`config.mk`:
```
export PLATFORM = asap7
export DESIGN_NAME = reg_file_mp
export DESIGN_NICKNAME = d
export VERILOG_FILES = /design/src/rtl/mips_rf_pkg.sv /design/src/rtl/rf_init_seq.sv /design/src/rtl/reg_file_mp.sv
export SDC_FILE = /design/constraint.sdc
export NUM_CORES = 1
export LEC_CHECK = 0
export ABC_AREA = 1
export CAP_MARGIN = 30
export CORE_UTILIZATION = 44
export CORNER = TC
export DETAILED_ROUTE_END_ITERATION = 8
export DONT_BUFFER_PORTS = 1
export SLEW_MARGIN = 0
export SYNTH_ARGS = -nofsm -noshare
export SYNTH_HDL_FRONTEND = slang
export SYNTH_SLANG_ARGS = --single-unit
```
`constraint.sdc`:
```
# times in ps, capacitances in fF
create_clock -name clk -period 390 [get_ports clk]
set_input_delay 58.5 -clock clk [delete_from_list [all_inputs] [get_ports clk]]
set_output_delay 58.5 -clock clk [all_outputs]
set_load 5 [all_outputs]
```
`src/rtl/mips_rf_pkg.sv`:
```
// Shared definitions for the multi-port register file: default sizes,
// sequencer state encoding and the address-width helper.
package mips_rf_pkg;

  localparam int unsigned RF_DATA_W_DEF   = 32;
  localparam int unsigned RF_NUM_REGS_DEF = 32;

  typedef enum logic {
    INIT,
    READY
  } rf_state_t;

  // Address width for n entries, never less than one bit.
  function automatic int unsigned clog2_min1(input int unsigned n);
    int unsigned w;
    w = $clog2(n);
    return (w < 1) ? 1 : w;
  endfunction

endpackage

```
`src/rtl/rf_init_seq.sv`:
```
// Post-reset clear sequencer for the register file.
// Ports:
//   clk, rst_n  : clock, asynchronous active-low reset
//   init_we     : write strobe for the clear pass
//   init_addr   : entry currently being cleared
//   init_busy   : high until every entry has been cleared
module rf_init_seq
  import mips_rf_pkg::*;
#(
  parameter int unsigned NUM_REGS = RF_NUM_REGS_DEF,
  parameter int unsigned AW       = clog2_min1(NUM_REGS)
) (
  input  logic          clk,
  input  logic          rst_n,
  output logic          init_we,
  output logic [AW-1:0] init_addr,
  output logic          init_busy
);

  localparam logic [AW-1:0] LAST = AW'(NUM_REGS - 1);

  rf_state_t     r_state;
  rf_state_t     w_state_nxt;
  logic [AW-1:0] r_cnt;
  logic [AW-1:0] w_cnt_nxt;

  always_ff @(posedge clk or negedge rst_n) begin
    if (!rst_n) begin
      r_state <= INIT;
      r_cnt   <= '0;
    end else begin
      r_state <= w_state_nxt;
      r_cnt   <= w_cnt_nxt;
    end
  end

  always_comb begin
    w_state_nxt = r_state;
    w_cnt_nxt   = r_cnt;
    init_we     = 1'b0;
    init_addr   = r_cnt;
    init_busy   = 1'b0;
    case (r_state)
      INIT: begin
        init_we   = 1'b1;
        init_busy = 1'b1;
        if (r_cnt == LAST) begin
          w_state_nxt = READY;
        end else begin
          w_cnt_nxt = r_cnt + AW'(1);
        end
      end
      READY: begin
        w_state_nxt = READY;
      end
      default: begin
        w_state_nxt = INIT;
      end
    endcase
  end

endmodule

```
`src/rtl/reg_file_mp.sv`:
```
// Multi-read-port register file with 1-cycle registered reads, optional
// hardwired-zero entry 0 and optional same-edge write-to-read bypass.
// Entries are cleared by rf_init_seq after every reset.
// Ports:
//   clk, rst_n        : clock, asynchronous active-low reset
//   wr_en/addr/data   : single write port (ignored while init_busy)
//   rd_en[p]          : per-port read strobe
//   rd_addr[p*AW+:AW] : packed read indices
//   rd_data[p*DW+:DW] : packed registered read data
//   init_busy         : high while the clear sequence runs
module reg_file_mp
  import mips_rf_pkg::*;
#(
  parameter int unsigned DATA_W   = RF_DATA_W_DEF,
  parameter int unsigned NUM_REGS = RF_NUM_REGS_DEF,
  parameter int unsigned NUM_RD   = 2,
  parameter int unsigned ZERO_REG = 1,
  parameter int unsigned BYPASS   = 1,
  localparam int unsigned AW      = clog2_min1(NUM_REGS)
) (
  input  logic                     clk,
  input  logic                     rst_n,
  input  logic                     wr_en,
  input  logic [AW-1:0]            wr_addr,
  input  logic [DATA_W-1:0]        wr_data,
  input  logic [NUM_RD-1:0]        rd_en,
  input  logic [NUM_RD*AW-1:0]     rd_addr,
  output logic [NUM_RD*DATA_W-1:0] rd_data,
  output logic                     init_busy
);

  logic [DATA_W-1:0] r_mem [NUM_REGS];

  logic              w_init_we;
  logic [AW-1:0]     w_init_addr;
  logic              w_init_busy;
  logic              w_wr_ok;
  logic              w_mem_we;
  logic [AW-1:0]     w_mem_addr;
  logic [DATA_W-1:0] w_mem_wdata;

  rf_init_seq #(
    .NUM_REGS (NUM_REGS),
    .AW       (AW)
  ) u_init_seq (
    .clk       (clk),
    .rst_n     (rst_n),
    .init_we   (w_init_we),
    .init_addr (w_init_addr),
    .init_busy (w_init_busy)
  );

  assign init_busy = w_init_busy;

  // User write is accepted only in READY, in range and not to the zero entry.
  assign w_wr_ok = wr_en && !w_init_busy
                && (32'(wr_addr) < NUM_REGS)
                && !((ZERO_REG != 0) && (wr_addr == '0));

  // The clear sequencer owns the write port while busy.
  assign w_mem_we    = w_init_we | w_wr_ok;
  assign w_mem_addr  = w_init_busy ? w_init_addr : wr_addr;
  assign w_mem_wdata = w_init_busy ? '0 : wr_data;

  // Array contents are not reset; the clear sequence initialises them.
  always_ff @(posedge clk) begin
    if (w_mem_we) begin
      r_mem[w_mem_addr] <= w_mem_wdata;
    end
  end

  for (genvar p = 0; p < NUM_RD; p++) begin : g_rd
    logic [AW-1:0]     w_ra;
    logic [DATA_W-1:0] w_rval;
    logic [DATA_W-1:0] r_rd;

    assign w_ra = rd_addr[p*AW +: AW];

    always_comb begin
      w_rval = '0;
      if ((32'(w_ra) < NUM_REGS) && !((ZERO_REG != 0) && (w_ra == '0))) begin
        // w_wr_ok already excludes the zero entry and out-of-range indices.
        if ((BYPASS != 0) && w_wr_ok && (wr_addr == w_ra)) begin
          w_rval = wr_data;
        end else begin
          w_rval = r_mem[w_ra];
        end
      end
    end

    always_ff @(posedge clk or negedge rst_n) begin
      if (!rst_n) begin
        r_rd <= '0;
      end else if (!w_init_busy && rd_en[p]) begin
        r_rd <= w_rval;
      end
    end

    assign rd_data[p*DATA_W +: DATA_W] = r_rd;
  end

endmodule

```
==> results.txt, run 1 <==
----------------------------------------------------
[Routing]
  Count of routing violations after the opening detailed-route iteration ... 1138
  Uppermost layer routed ... M6
  Routed wl M4 ... 3400 um
  Antenna-violating nets left ... 0
  Via/cell ratio ... 8.64
  Length of routed wiring on M2 ... 11500 um
  Routed length on M3 ... 15900 um
  DRC ... 0
  Drt pass-1 iters ... 5
  Routed wire per std cell ... 3.55 um
  Number of vias in the routed layout ... 76400
  Total wire length after detailed routing ... 31400 um

[Critical path]
  R2r worst-path depth ... 8
  Worst Path Class, Setup ... in -> reg
  Bufs and invs on worst path ... 1
  Beginning of the worst register-to-register path ... u_init_seq.r_state
  Flop-to-flop setup slack ... -13 ps
  Required time worst endpoint ... 464 ps
  Cell count along the critical path ... 8
  Slowest cell on the critical path ... AND2x2_ASAP7_75t_R
  Critical path arrival ... 542 ps
  Destination of the worst register-to-register timing path ... r_mem[4][5]
  Worst path cell trace ... BUFx24 > AND2x2 > OR3x1 > NAND2x1 > NAND2x1 > NAND2x1 > AOI21x1 > OAI21x1
  Type of destination of the critical path ... register
  Destination of the critical timing path ... g_rd[1].r_rd[17]
  Startpoint class of the critical path ... input pin
  Most used cell along the critical path ... NAND2x1_ASAP7_75t_R
  Origin of the worst setup path ... rd_addr[5]
  Delay-heaviest family, CP ... simple AND/OR/NAND/NOR gates
  Largest driver fanout on the critical path ... 146
  Crit-path max cell delay ... 87 ps

[Pwr]
  Leakage power ... 993 nW
  Total power consumption of the routed design ... 0.00932 W
  Pwr dens ... 8440 nW/um2
  Maximum VDD drop ... 6.24 mV

[CTS]
  Number of clock sinks ... 1094
  H-Tree Level Count ... 3
  CTS Root Buffer Type ... BUFx16f_ASAP7_75t_R
  Clock latency reported for the late side of the worst-skew pair ... 101 ps
  Number of clock buffers inserted by TritonCTS ... 67
  Clock transition time at the flip-flop clock pins of the worst setup and hold paths ... 18 ps
  Buffer levels on the longest clock path ... 3
  Clock tree from TritonCTS ... done

[Logic synthesis]
  Netlist area before placement ... 1020 um2
  Cell taking the most area after synthesis ... DFFHQNx1_ASAP7_75t_R
  Simple-gate share of the synthesized area ... 0.261
  Sequential area share after synthesis ... 0.318
  Main combinational cell family by area after synthesis ... compound AO/OA/AOI/OAI gates
  Post-Synthesis Mean Instance Area ... 0.123 um2
  Most area-consuming cells after synthesis ... DFFHQNx1_ASAP7_75t_R (29%), OAI21x1_ASAP7_75t_R (15%), NAND2x1_ASAP7_75t_R (15%), AOI21x1_ASAP7_75t_R (13%), NOR2x1_ASAP7_75t_R (6.8%)
  Area share of fa/ha/maj cells after synthesis ... 0
  Synthesis Warnings ... 1
  Xor/xnor share of the synthesized area ... 0.00188
  Area share of the leading cell type in the synthesized netlist ... 0.292
  Number of synthesized register bits ... 1094
  Cells after Synth ... 8324
  Count of distinct cell types in the synthesized netlist ... 32
  Area fraction in compound gates after synthesis ... 0.343

[Outcome]
  Result of the run ... finished, violations left
  Violated checks ... slew limit, setup timing

[GRT]
  Maximum number of pins on one net before global-route repair ... 147
  Global-route wire length before repair ... 43000 um
  Via count of the first global-routing pass ... 64000
  Overflow left after global routing ... 0
  Overall global routing resource usage ... 0.141

[STA]
  Achievable clock frequency ... 2.14 GHz
  Worst Max-Slew Pin Slew ... 519 ps
  Final setup violation count ... 69
  Final Hold Viols ... 0
  Number of slew-limit violations in the final report ... 170
  Setup repair after global routing missed its margin ... true
  Final cycle utilization of the critical path ... 1.20
  Final setup slack of the worst path ... -77.5 ps
  Final Critical Period ... 468 ps
  Slew HR ... -0.623
  Setup TNS Final ... -1020 ps
  Setup skew after layout ... 12.1 ps

[Layout]
  Most common library cell in the layout ignoring fill and taps ... NAND2x1_ASAP7_75t_R
  Final core occ ... 0.477
  Fraction of layout cells with a size suffix above 1 ... 0.137
  Nets@finish ... 8399
  Leading cell types in the layout, fill and taps excluded ... NAND2x1_ASAP7_75t_R (1774), OAI21x1_ASAP7_75t_R (1347), AOI21x1_ASAP7_75t_R (1166), DFFHQNx1_ASAP7_75t_R (1024), NOR2x1_ASAP7_75t_R (797)
  Synthesis-to-finish area growth ... 7.84%
  ANT cells ... 0

[Floorplanning]
  Number of cell rows ... 178
  Total Die Area ... 2520 um2
  Width of the die ... 50.2 um
  I/O pin cnt ... 117
  Starting density of the core ... 0.442
  Vertical die dimension ... 50.2 um
  Core box area ... 2310 um2

[Min path]
  Type of the worst min-delay path ... in -> reg

[Placement]
  Final GP Congestion ... 0.592
  Number of buffer cells added on primary ports ... 0
  Half-perimeter wire length after detailed placement ... 19400 um

[Run]
  Max-cap check violation count ... 0

----------------------------------------------------
[area by class of cell]
| cell class | count | area [um2] |
|---|---|---|
| Clock inverter | 14 | 2.25 |
| Tap cell | 446 | 13.0 |
| Fill cell | 11700 | 1210 |
| Tie cell | 70 | 3.06 |
| Inverter | 362 | 16.7 |
| Sequential cell | 1094 | 325 |
| Timing Repair Buffer | 635 | 85.2 |
| Clock buffer | 109 | 36.7 |
| Timing Repair inverter | 1 | 0.190 |
| Multi-Input combinational cell | 6116 | 622 |
[layer usage]
metal  GRT usage  up-vias
M6             0        0
M3         0.300     4885
M4        0.0260      397
M5        0.0198       10
M1             -    27200
M2         0.335    43900
M7             0        -
[logic make-up after synthesis]
| kind of cell | Yosys count |
|---|---|
| other | 1 |
| AOI/OAI and AO/OA | 3155 |
| DFF | 1094 |
| buffers and inverters | 1113 |
| and+or+nand+nor | 2949 |
| xor gates and xnor gates | 12 |
[Yosys cell counts]
master / n
AND3x1_ASAP7_75t_R: 15
AND2x2_ASAP7_75t_R: 167
BUFx2_ASAP7_75t_R: 532
BUFx5_ASAP7_75t_R: 17
OR3x1_ASAP7_75t_R: 36
BUFx12f_ASAP7_75t_R: 3
OA21x2_ASAP7_75t_R: 129
AO21x1_ASAP7_75t_R: 510
AO21x2_ASAP7_75t_R: 2
TIEHIx1_ASAP7_75t_R: 1
AND4x1_ASAP7_75t_R: 1
XNOR2x2_ASAP7_75t_R: 5
BUFx4_ASAP7_75t_R: 10
INVx4_ASAP7_75t_R: 1
BUFx6f_ASAP7_75t_R: 52
INVx1_ASAP7_75t_R: 357
INVx2_ASAP7_75t_R: 3
OAI21x1_ASAP7_75t_R: 1347
AOI21x1_ASAP7_75t_R: 1166
NOR3x1_ASAP7_75t_R: 99
DFFHQNx1_ASAP7_75t_R: 1024
INVx3_ASAP7_75t_R: 1
OR2x2_ASAP7_75t_R: 2
NOR2x2_ASAP7_75t_R: 24
NAND2x1_ASAP7_75t_R: 1795
BUFx3_ASAP7_75t_R: 127
BUFx4f_ASAP7_75t_R: 10
OA211x2_ASAP7_75t_R: 1
NAND2x2_ASAP7_75t_R: 9
NOR2x1_ASAP7_75t_R: 801
XOR2x2_ASAP7_75t_R: 7
DFFASRHQNx1_ASAP7_75t_R: 70
[stage by stage]
stage / cell area (um2) / hold slack [ps] / std cells / worst slack (ps)
final: 1100 / 13.1 / 8847 / -77.5
after global routing: 1100 / 3.91 / 8847 / -29.9
after CTS: 1090 / 0.131 / 8787 / 1.22
after detailed placement: 1040 / 39.2 / 8533 / -139
after global placement: 1040 / 39.8 / 8533 / -138
after floorplan: 1030 / 37.3 / 8393 / 29.4
[worst reg2reg max path: stages (launching register included)]
cell,delay [ps]
DFFASRHQNx1_ASAP7_75t_R,81
BUFx2_ASAP7_75t_R,40
AO21x1_ASAP7_75t_R,36
INVx1_ASAP7_75t_R,27
AND3x1_ASAP7_75t_R,40
AND3x2_ASAP7_75t_R,45
BUFx24_ASAP7_75t_R,33
NAND2x1_ASAP7_75t_R,69
OAI21x1_ASAP7_75t_R,13
[worst min-delay path by stage]
stage / cells after the start / to / slack [ps] / start
3_5_place_dp: 0 / g_rd[1].r_rd[28] / 39 / rst_n
5_1_grt: 4 / g_rd[1].r_rd[9] / 4 / rd_addr[9]
3_3_place_gp: 0 / g_rd[1].r_rd[28] / 40 / rst_n
2_1_floorplan: 0 / g_rd[0].r_rd[0] / 37 / rst_n
6_report: 4 / g_rd[1].r_rd[9] / 13 / rd_addr[9]
4_1_cts: 5 / g_rd[0].r_rd[6] / 0.1 / wr_data[6]
[sequential cells by signal, indices dropped and copies added, names as in the netlist]
name	cells
u_init_seq.init_addr	5
u_init_seq.r_state	1
g_rd.r_rd	64
r_mem	1024
[timing repair]
item | in CTS | in global routing
cloned | 3 | 25
pin swaps | 3 | 7
hold buffers | 121 | 0
setup endpoints to repair | 80 | 223
endpoints found under the hold margin | 146 | 0
setup buffers | 8 | 33
[power by group]
part / internal, W / total (W) / switching, W / leakage [nW]
clock network: 0.00211 / 0.00344 / 0.00134 / 60.7
logic: 0.000726 / 0.00180 / 0.00107 / 691
registers: 0.00372 / 0.00408 / 0.000358 / 241
Note: power is estimated with default switching activity, not from simulation.
==> run 2: changes to the inputs <==
GPL_TIMING_DRIVEN = 0   (was default)
SETUP_SLACK_MARGIN = 20.0   (was default)
clock period = 430 ps   (was 390 ps; I/O delays follow)
==> run 2 against run 1 <==
Against the previous run:
- the flow now finishes without violations
- sequential power fell by 9.1%
- register-to-register slack improved by 26 ps
- setup slack improved by 91 ps
- largest cell class unchanged
- highest routed layer is now M7
==> results.txt, run 2 (synthesis gave the netlist of run 1 again) <==
----------------------------------------------------
[STA]
  Number of slew-limit violations in the final report ... 0
  Worst Max-Slew Pin Slew ... 209 ps
  Achievable clock frequency ... 2.40 GHz
  Final Hold Viols ... 0
  Setup repair after global routing missed its margin ... true
  Setup skew after layout ... 12.0 ps
  Final cycle utilization of the critical path ... 0.969
  Setup TNS Final ... 0 ps
  Slew HR ... 0.348
  Final Critical Period ... 417 ps
  Final setup violation count ... 0

[CTS]
  Clock tree from TritonCTS ... done
  CTS Root Buffer Type ... BUFx16f_ASAP7_75t_R
  Number of clock buffers inserted by TritonCTS ... 67
  Clock transition time at the flip-flop clock pins of the worst setup and hold paths ... 16 ps
  H-Tree Level Count ... 3
  Clock latency reported for the late side of the worst-skew pair ... 107 ps
  Number of clock sinks ... 1094
  Buffer levels on the longest clock path ... 3

[Pwr]
  Pwr dens ... 7810 nW/um2
  Maximum VDD drop ... 6.07 mV
  Leakage power ... 956 nW
  Total power consumption of the routed design ... 0.00857 W

[Floorplanning]
  Width of the die ... 50.2 um
  I/O pin cnt ... 117
  Core box area ... 2310 um2
  Total Die Area ... 2520 um2
  Starting density of the core ... 0.442
  Vertical die dimension ... 50.2 um
  Number of cell rows ... 178

[Routing]
  Total wire length after detailed routing ... 46300 um
  Routed length on M3 ... 20800 um
  Via/cell ratio ... 9.45
  Antenna-violating nets left ... 0
  Count of routing violations after the opening detailed-route iteration ... 1409
  DRC ... 0
  Routed wire per std cell ... 5.06 um
  Number of vias in the routed layout ... 86600
  Routed wl M4 ... 7850 um
  Length of routed wiring on M2 ... 14200 um
  Drt pass-1 iters ... 8

[Layout]
  ANT cells ... 0
  Synthesis-to-finish area growth ... 7.12%
  Max FFs per register ... 1024
  Register with the highest flop count ... r_mem
  Fraction of layout cells with a size suffix above 1 ... 0.165
  Most common library cell in the layout ignoring fill and taps ... NAND2x1_ASAP7_75t_R
  Fill count ... 12000
  Leading cell types in the layout, fill and taps excluded ... NAND2x1_ASAP7_75t_R (1791), OAI21x1_ASAP7_75t_R (1347), AOI21x1_ASAP7_75t_R (1166), DFFHQNx1_ASAP7_75t_R (1024), NOR2x1_ASAP7_75t_R (799)
  Nets@finish ... 8717

[Critical path]
  Beginning of the worst register-to-register path ... u_init_seq.r_state
  R2r worst-path depth ... 13
  Critical path arrival ... 509 ps
  Worst Path Class, Setup ... reg -> reg
  Largest driver fanout on the critical path ... 10
  Destination of the worst register-to-register timing path ... r_mem[17][5]
  Origin of the worst setup path ... u_init_seq.r_state
  Type of destination of the critical path ... register
  Startpoint class of the critical path ... register
  Required time worst endpoint ... 522 ps
  Destination of the critical timing path ... r_mem[17][5]
  Flop-to-flop setup slack ... 13 ps

[Placement]
  Final GP Congestion ... 0.707
  Number of buffer cells added on primary ports ... 0
  Half-perimeter wire length after detailed placement ... 35100 um

[GRT]
  Overflow left after global routing ... 0
  Overall global routing resource usage ... 0.211
  Global-route wire length before repair ... 58700 um
  Maximum number of pins on one net before global-route repair ... 60
  Via count of the first global-routing pass ... 69100

[Min path]
  Type of the worst min-delay path ... in -> async

[Outcome]
  Result of the run ... finished, final reports clean

[Run]
  Max-cap check violation count ... 0

----------------------------------------------------
## run 2: changes by cell type in the layout (fill, tap and decap cells not counted), moves of 22 or more
cell,delta
BUFx10_ASAP7_75t_R,-38
BUFx16f_ASAP7_75t_R,-22
BUFx2_ASAP7_75t_R,+521
BUFx24_ASAP7_75t_R,-23
BUFx6f_ASAP7_75t_R,-157
## run 2: worst min-delay path by stage
stage                                  end  cells after the start
after floorplan            g_rd[0].r_rd[0]                      0
after global placement    g_rd[1].r_rd[26]                      0
after detailed placement  g_rd[1].r_rd[26]                      0
after CTS                  g_rd[0].r_rd[9]                      5
after global routing       g_rd[1].r_rd[6]                      4
final                      g_rd[1].r_rd[1]                      4
## run 2: stage by stage
stage	cells	hold slack, ps	worst slack, ps	area, um2	utilization
after floorplan	8393	43.3	69.4	1030	-
after global placement	8839	44.6	-63.2	1040	0.449
after detailed placement	8839	44.8	-65.8	1040	0.449
after CTS	9131	0.594	6.04	1090	0.472
after global routing	9164	8.02	10.2	1100	0.474
final	9164	13.8	13.2	1100	0.474
## run 2: final cells by class
| class | count | area, um2 | share of cell area |
|---|---|---|---|
| Clock inverter | 16 | 1.28 | 0.00117 |
| Sequential cell | 1094 | 325 | 0.296 |
| Buffer | 751 | 64.8 | 0.0591 |
| Multi-Input combinational cell | 6119 | 621 | 0.566 |
| Tap cell | 446 | 13.0 | 0.0119 |
| Tie cell | 70 | 3.06 | 0.00279 |
| Inverter | 362 | 16.0 | 0.0146 |
| Clock buffer | 106 | 35.2 | 0.0321 |
| Timing Repair Buffer | 200 | 17.1 | 0.0156 |
## run 2: power breakdown
group | switching [W] | internal, W | total (W)
logic | 0.00120 | 0.000611 | 0.00182
clock network | 0.00122 | 0.00183 | 0.00304
registers | 0.000335 | 0.00337 | 0.00371
total | 0.00275 | 0.00581 | 0.00857
## run 2: critical path, cell delays in order, from the launching register on
cell and delay, ps:
DFFASRHQNx1_ASAP7_75t_R 86, BUFx6f_ASAP7_75t_R 36, BUFx3_ASAP7_75t_R 21, AND2x2_ASAP7_75t_R 20, AO21x2_ASAP7_75t_R 36, INVx3_ASAP7_75t_R 19, NAND2x2_ASAP7_75t_R 15, BUFx6f_ASAP7_75t_R 23
BUFx3_ASAP7_75t_R 24, NOR2x2_ASAP7_75t_R 12, BUFx6f_ASAP7_75t_R 23, BUFx12f_ASAP7_75t_R 29, NOR2x1_ASAP7_75t_R 13, AO21x1_ASAP7_75t_R 24
## run 2: layer usage
| layer | GRT usage | up-vias | part of all wire |
|---|---|---|---|
| M5 | 0.0843 | 160 | 0.067 |
| M7 | 0.00767 | - | 0.0048 |
| M6 | 0.00473 | 67 | 0.0043 |
| M4 | 0.127 | 1581 | 0.17 |
| M2 | 0.418 | 48400 | 0.31 |
| M1 | - | 27800 | - |
| M3 | 0.403 | 8503 | 0.45 |
## run 2: timing repair
action                                 CTS  global route
pin swaps                               13            13
gates cloned                             1             2
setup buffers                           54            31
hold buffers                           115             0
endpoints found under the hold margin  155             0
setup endpoints to repair              861           664
==> run 3: changes to the inputs <==
ABC_AREA = default   (was 1)
CORE_MARGIN = 1.2   (was default)
==> run 3 against run 2 <==
Against the previous run:
- combinational power barely moved
- maximum frequency rose by 0.67%
- setup slack gained 2.8 ps
- critical path type unchanged
- critical endpoint is now r_mem[28][17]
==> results.txt, run 3 <==
----------------------------------------------------
[Outcome]
  Result of the run ... finished, final reports clean

[Routing]
  Total wire length after detailed routing ... 44200 um
  Via/cell ratio ... 10.3
  Antenna-violating nets left ... 0
  Routed length on M3 ... 18500 um
  DRC ... 0
  Drt pass-1 iters ... 5
  Count of routing violations after the opening detailed-route iteration ... 2581
  Routed wl M4 ... 9390 um
  Routed wire per std cell ... 5.47 um
  Length of routed wiring on M2 ... 12800 um
  Number of vias in the routed layout ... 83500

[Pwr]
  Leakage power ... 894 nW
  Cell internal pwr ... 0.00600 W
  Switching power as a share of total power ... 0.293
  Power spent charging and discharging nets ... 0.00249 W
  Clock power frac ... 0.358
  Pwr dens ... 8840 nW/um2
  Portion of total power attributed to combinational logic ... 0.213
  Sequential share of power ... 0.429
  Maximum VDD drop ... 4.72 mV

[Floorplanning]
  Vertical die dimension ... 47.6 um
  Number of cell rows ... 166
  I/O pin cnt ... 117
  Total Die Area ... 2270 um2
  Width of the die ... 47.6 um
  Starting density of the core ... 0.444
  Core box area ... 2020 um2

[Layout]
  Footprint of the flip-flops and latches ... 325 um2
  Most common library cell in the layout ignoring fill and taps ... AO21x1_ASAP7_75t_R
  Multi-input combinational cell area ... 486 um2
  Fill count ... 10600
  ANT cells ... 0
  Register with the highest flop count ... r_mem
  Final core occ ... 0.475
  Nets@finish ... 7673
  Fraction of layout cells with a size suffix above 1 ... 0.317
  Synthesis-to-finish area growth ... 6.81%
  Post-Layout Cell Count ... 8085
  Max FFs per register ... 1024
  Leading cell types in the layout, fill and taps excluded ... AO21x1_ASAP7_75t_R (1028), DFFHQNx1_ASAP7_75t_R (1024), NOR2x1_ASAP7_75t_R (966), NAND2x1_ASAP7_75t_R (881), OA211x2_ASAP7_75t_R (653)

[Critical path]
  Flop-to-flop setup slack ... 16 ps
  R2r worst-path depth ... 8
  Critical path arrival ... 500 ps
  Worst Path Class, Setup ... reg -> reg
  Bufs and invs on worst path ... 4
  Destination of the critical timing path ... r_mem[28][17]
  Required time worst endpoint ... 516 ps
  Largest driver fanout on the critical path ... 10
  Origin of the worst setup path ... u_init_seq.r_state
  Beginning of the worst register-to-register path ... u_init_seq.r_state
  Worst path cell trace ... BUFx3 > AND3x1 > AO21x1 > BUFx3 > BUFx3 > BUFx3 > AND4x1 > AO21x1
  Type of destination of the critical path ... register
  Slowest cell on the critical path ... DFFASRHQNx1_ASAP7_75t_R
  Most used cell along the critical path ... BUFx3_ASAP7_75t_R
  Crit-path max cell delay ... 96 ps
  Delay-heaviest family, CP ... buffers and inverters
  Startpoint class of the critical path ... register
  Destination of the worst register-to-register timing path ... r_mem[28][17]
  Cell count along the critical path ... 8

[Logic synthesis]
  Most numerous cell types in the synthesized netlist ... AO21x1_ASAP7_75t_R (1029), DFFHQNx1_ASAP7_75t_R (1024), NOR2x1_ASAP7_75t_R (966), NAND2x1_ASAP7_75t_R (885), OA211x2_ASAP7_75t_R (653)
  Count of distinct cell types in the synthesized netlist ... 39
  Xor/xnor share of the synthesized area ... 0.00214
  Sequential area share after synthesis ... 0.362
  Synthesis Warnings ... 1
  Number of synthesized register bits ... 1094
  Simple-gate share of the synthesized area ... 0.263
  Dominant register cell in the synthesized netlist ... DFFHQNx1_ASAP7_75t_R
  Share of flip-flops with an asynchronous set or reset after synthesis ... 0.0640
  Most frequently used cell type in the post-synthesis netlist ... AO21x1_ASAP7_75t_R
  Cells after Synth ... 7403
  Area fraction in compound gates after synthesis ... 0.275
  Main combinational cell family by area after synthesis ... compound AO/OA/AOI/OAI gates
  Cell taking the most area after synthesis ... DFFHQNx1_ASAP7_75t_R
  Most area-consuming cells after synthesis ... DFFHQNx1_ASAP7_75t_R (33%), AO21x1_ASAP7_75t_R (10%), NOR2x1_ASAP7_75t_R (9.4%), NAND2x1_ASAP7_75t_R (8.6%), OA211x2_ASAP7_75t_R (8.5%)
  Area share of the leading cell type in the synthesized netlist ... 0.332
  Post-Synthesis Mean Instance Area ... 0.121 um2
  Area share of fa/ha/maj cells after synthesis ... 0
  Netlist area before placement ... 899 um2

[STA]
  Final Hold Viols ... 0
  Final Critical Period ... 414 ps
  Setup repair after global routing missed its margin ... true
  Number of slew-limit violations in the final report ... 0
  Worst Max-Slew Pin Slew ... 280 ps
  Final setup violation count ... 0
  Achievable clock frequency ... 2.42 GHz
  Setup skew after layout ... 14.7 ps
  Slew HR ... 0.125
  Final cycle utilization of the critical path ... 0.963

[Placement]
  Half-perimeter wire length after detailed placement ... 33400 um
  Count of placed standard cells including taps ... 7888
  Final GP Congestion ... 0.758
  Number of buffer cells added on primary ports ... 0

[CTS]
  Clock tree from TritonCTS ... done
  Clock latency reported for the late side of the worst-skew pair ... 105 ps
  H-Tree Level Count ... 3
  Number of clock sinks ... 1094
  Clock transition time at the flip-flop clock pins of the worst setup and hold paths ... 20 ps
  Number of clock buffers inserted by TritonCTS ... 66
  CTS Root Buffer Type ... BUFx16f_ASAP7_75t_R
  Buffer levels on the longest clock path ... 3

[GRT]
  Overflow left after global routing ... 0
  Overall global routing resource usage ... 0.222
  Maximum number of pins on one net before global-route repair ... 48
  Via count of the first global-routing pass ... 64400
  Global-route wire length before repair ... 55200 um

[Min path]
  Type of the worst min-delay path ... in -> reg

[Run]
  Max-cap check violation count ... 0

----------------------------------------------------
run 3: changes by cell type in the layout (fill, tap and decap cells not counted), moves of 94 or more:
cell,previous run,this run
OAI21x1_ASAP7_75t_R,1347,1
AOI21x1_ASAP7_75t_R,1166,12
NAND2x1_ASAP7_75t_R,1791,881
OA211x2_ASAP7_75t_R,1,653
AO21x1_ASAP7_75t_R,510,1028
AO21x2_ASAP7_75t_R,2,264
NOR2x1_ASAP7_75t_R,799,966
INVx1_ASAP7_75t_R,356,516
AND2x2_ASAP7_75t_R,167,295
AND4x1_ASAP7_75t_R,1,116
AOI22x1_ASAP7_75t_R,0,112
OR3x1_ASAP7_75t_R,35,138
NOR3x1_ASAP7_75t_R,99,1
AND3x1_ASAP7_75t_R,11,105
run 3: kinds of logic (layout without fill, tap and decap cells):
kind of cell / after synthesis / count (layout)
other cells: 1 / 70
simple gates: 2644 / 2644
flops: 1094 / 1094
buf+inv: 1270 / 1467
compound gates: 2382 / 2382
xor+xnor: 12 / 12
run 3: metrics by stage:
stage | instance area, um2 | TNS (ps) | setup WS [ps] | power (W) | hold slack (ps)
2_1_floorplan | 902 | 0 | 81.9 | 0.00503 | 43.3
3_3_place_gp | 914 | -1022 | -19.8 | 0.00543 | 44.8
3_5_place_dp | 914 | -1222 | -24.7 | 0.00544 | 45.0
4_1_cts | 958 | 0 | 18.2 | 0.00838 | 0.0948
5_1_grt | 960 | 0 | 16.6 | 0.00855 | 4.17
6_report | 960 | 0 | 16.0 | 0.00849 | 8.86
run 3: worst min-delay path: cells and delay by family:
| family | cells | cell delay [ps] |
|---|---|---|
| AND/OR/NAND/NOR | 2 | 40 |
| AO/OA/AOI/OAI | 1 | 23 |
run 3: how the worst min path moves through the flow:
stage / from / endpoint / cells past startpoint
global route: wr_data[5] / r_mem[28][5] / 3
finish: rd_en[1] / g_rd[1].r_rd[31] / 3
CTS: wr_data[7] / g_rd[1].r_rd[7] / 3
detailed placement: rst_n / g_rd[1].r_rd[27] / 0
floorplan: rst_n / g_rd[0].r_rd[0] / 0
global placement: rst_n / g_rd[0].r_rd[26] / 0
run 3: final cells by class:
class | count | area share
Buffer | 752 | 0.0709
Clock buffer | 97 | 0.0364
Clock inverter | 19 | 0.00191
Inverter | 518 | 0.0236
Multi-Input combinational cell | 5038 | 0.506
Sequential cell | 1094 | 0.339
Tap cell | 416 | 0.0126
Tie cell | 70 | 0.00319
Timing Repair Buffer | 81 | 0.00633
run 3: metal layers:
layer	track usage	vias up	part of all wire
M7	0.00234	-	0.0014
M6	0.00125	23	0.0040
M5	0.0983	174	0.075
M3	0.399	10800	0.42
M2	0.448	44900	0.29
M4	0.154	1991	0.21
M1	-	25600	-
run 3: repair_timing:
| item | 4_1_cts | 5_1_grt |
|---|---|---|
| endpoints found under the setup margin | 167 | 497 |
| endpoints found under the hold margin | 154 | 1 |
| pin swaps | 2 | 0 |
| setup buffers | 1 | 0 |
| hold buffers | 79 | 1 |
run 3: power groups by stage:
stage	Combinational [W]	Clock (W)	Sequential, W
6_report	0.00181	0.00304	0.00364
5_1_grt	0.00181	0.00309	0.00365
4_1_cts	0.00173	0.00300	0.00365
3_5_place_dp	0.00170	0	0.00374
3_3_place_gp	0.00169	0	0.00374
2_1_floorplan	0.00132	0	0.00370
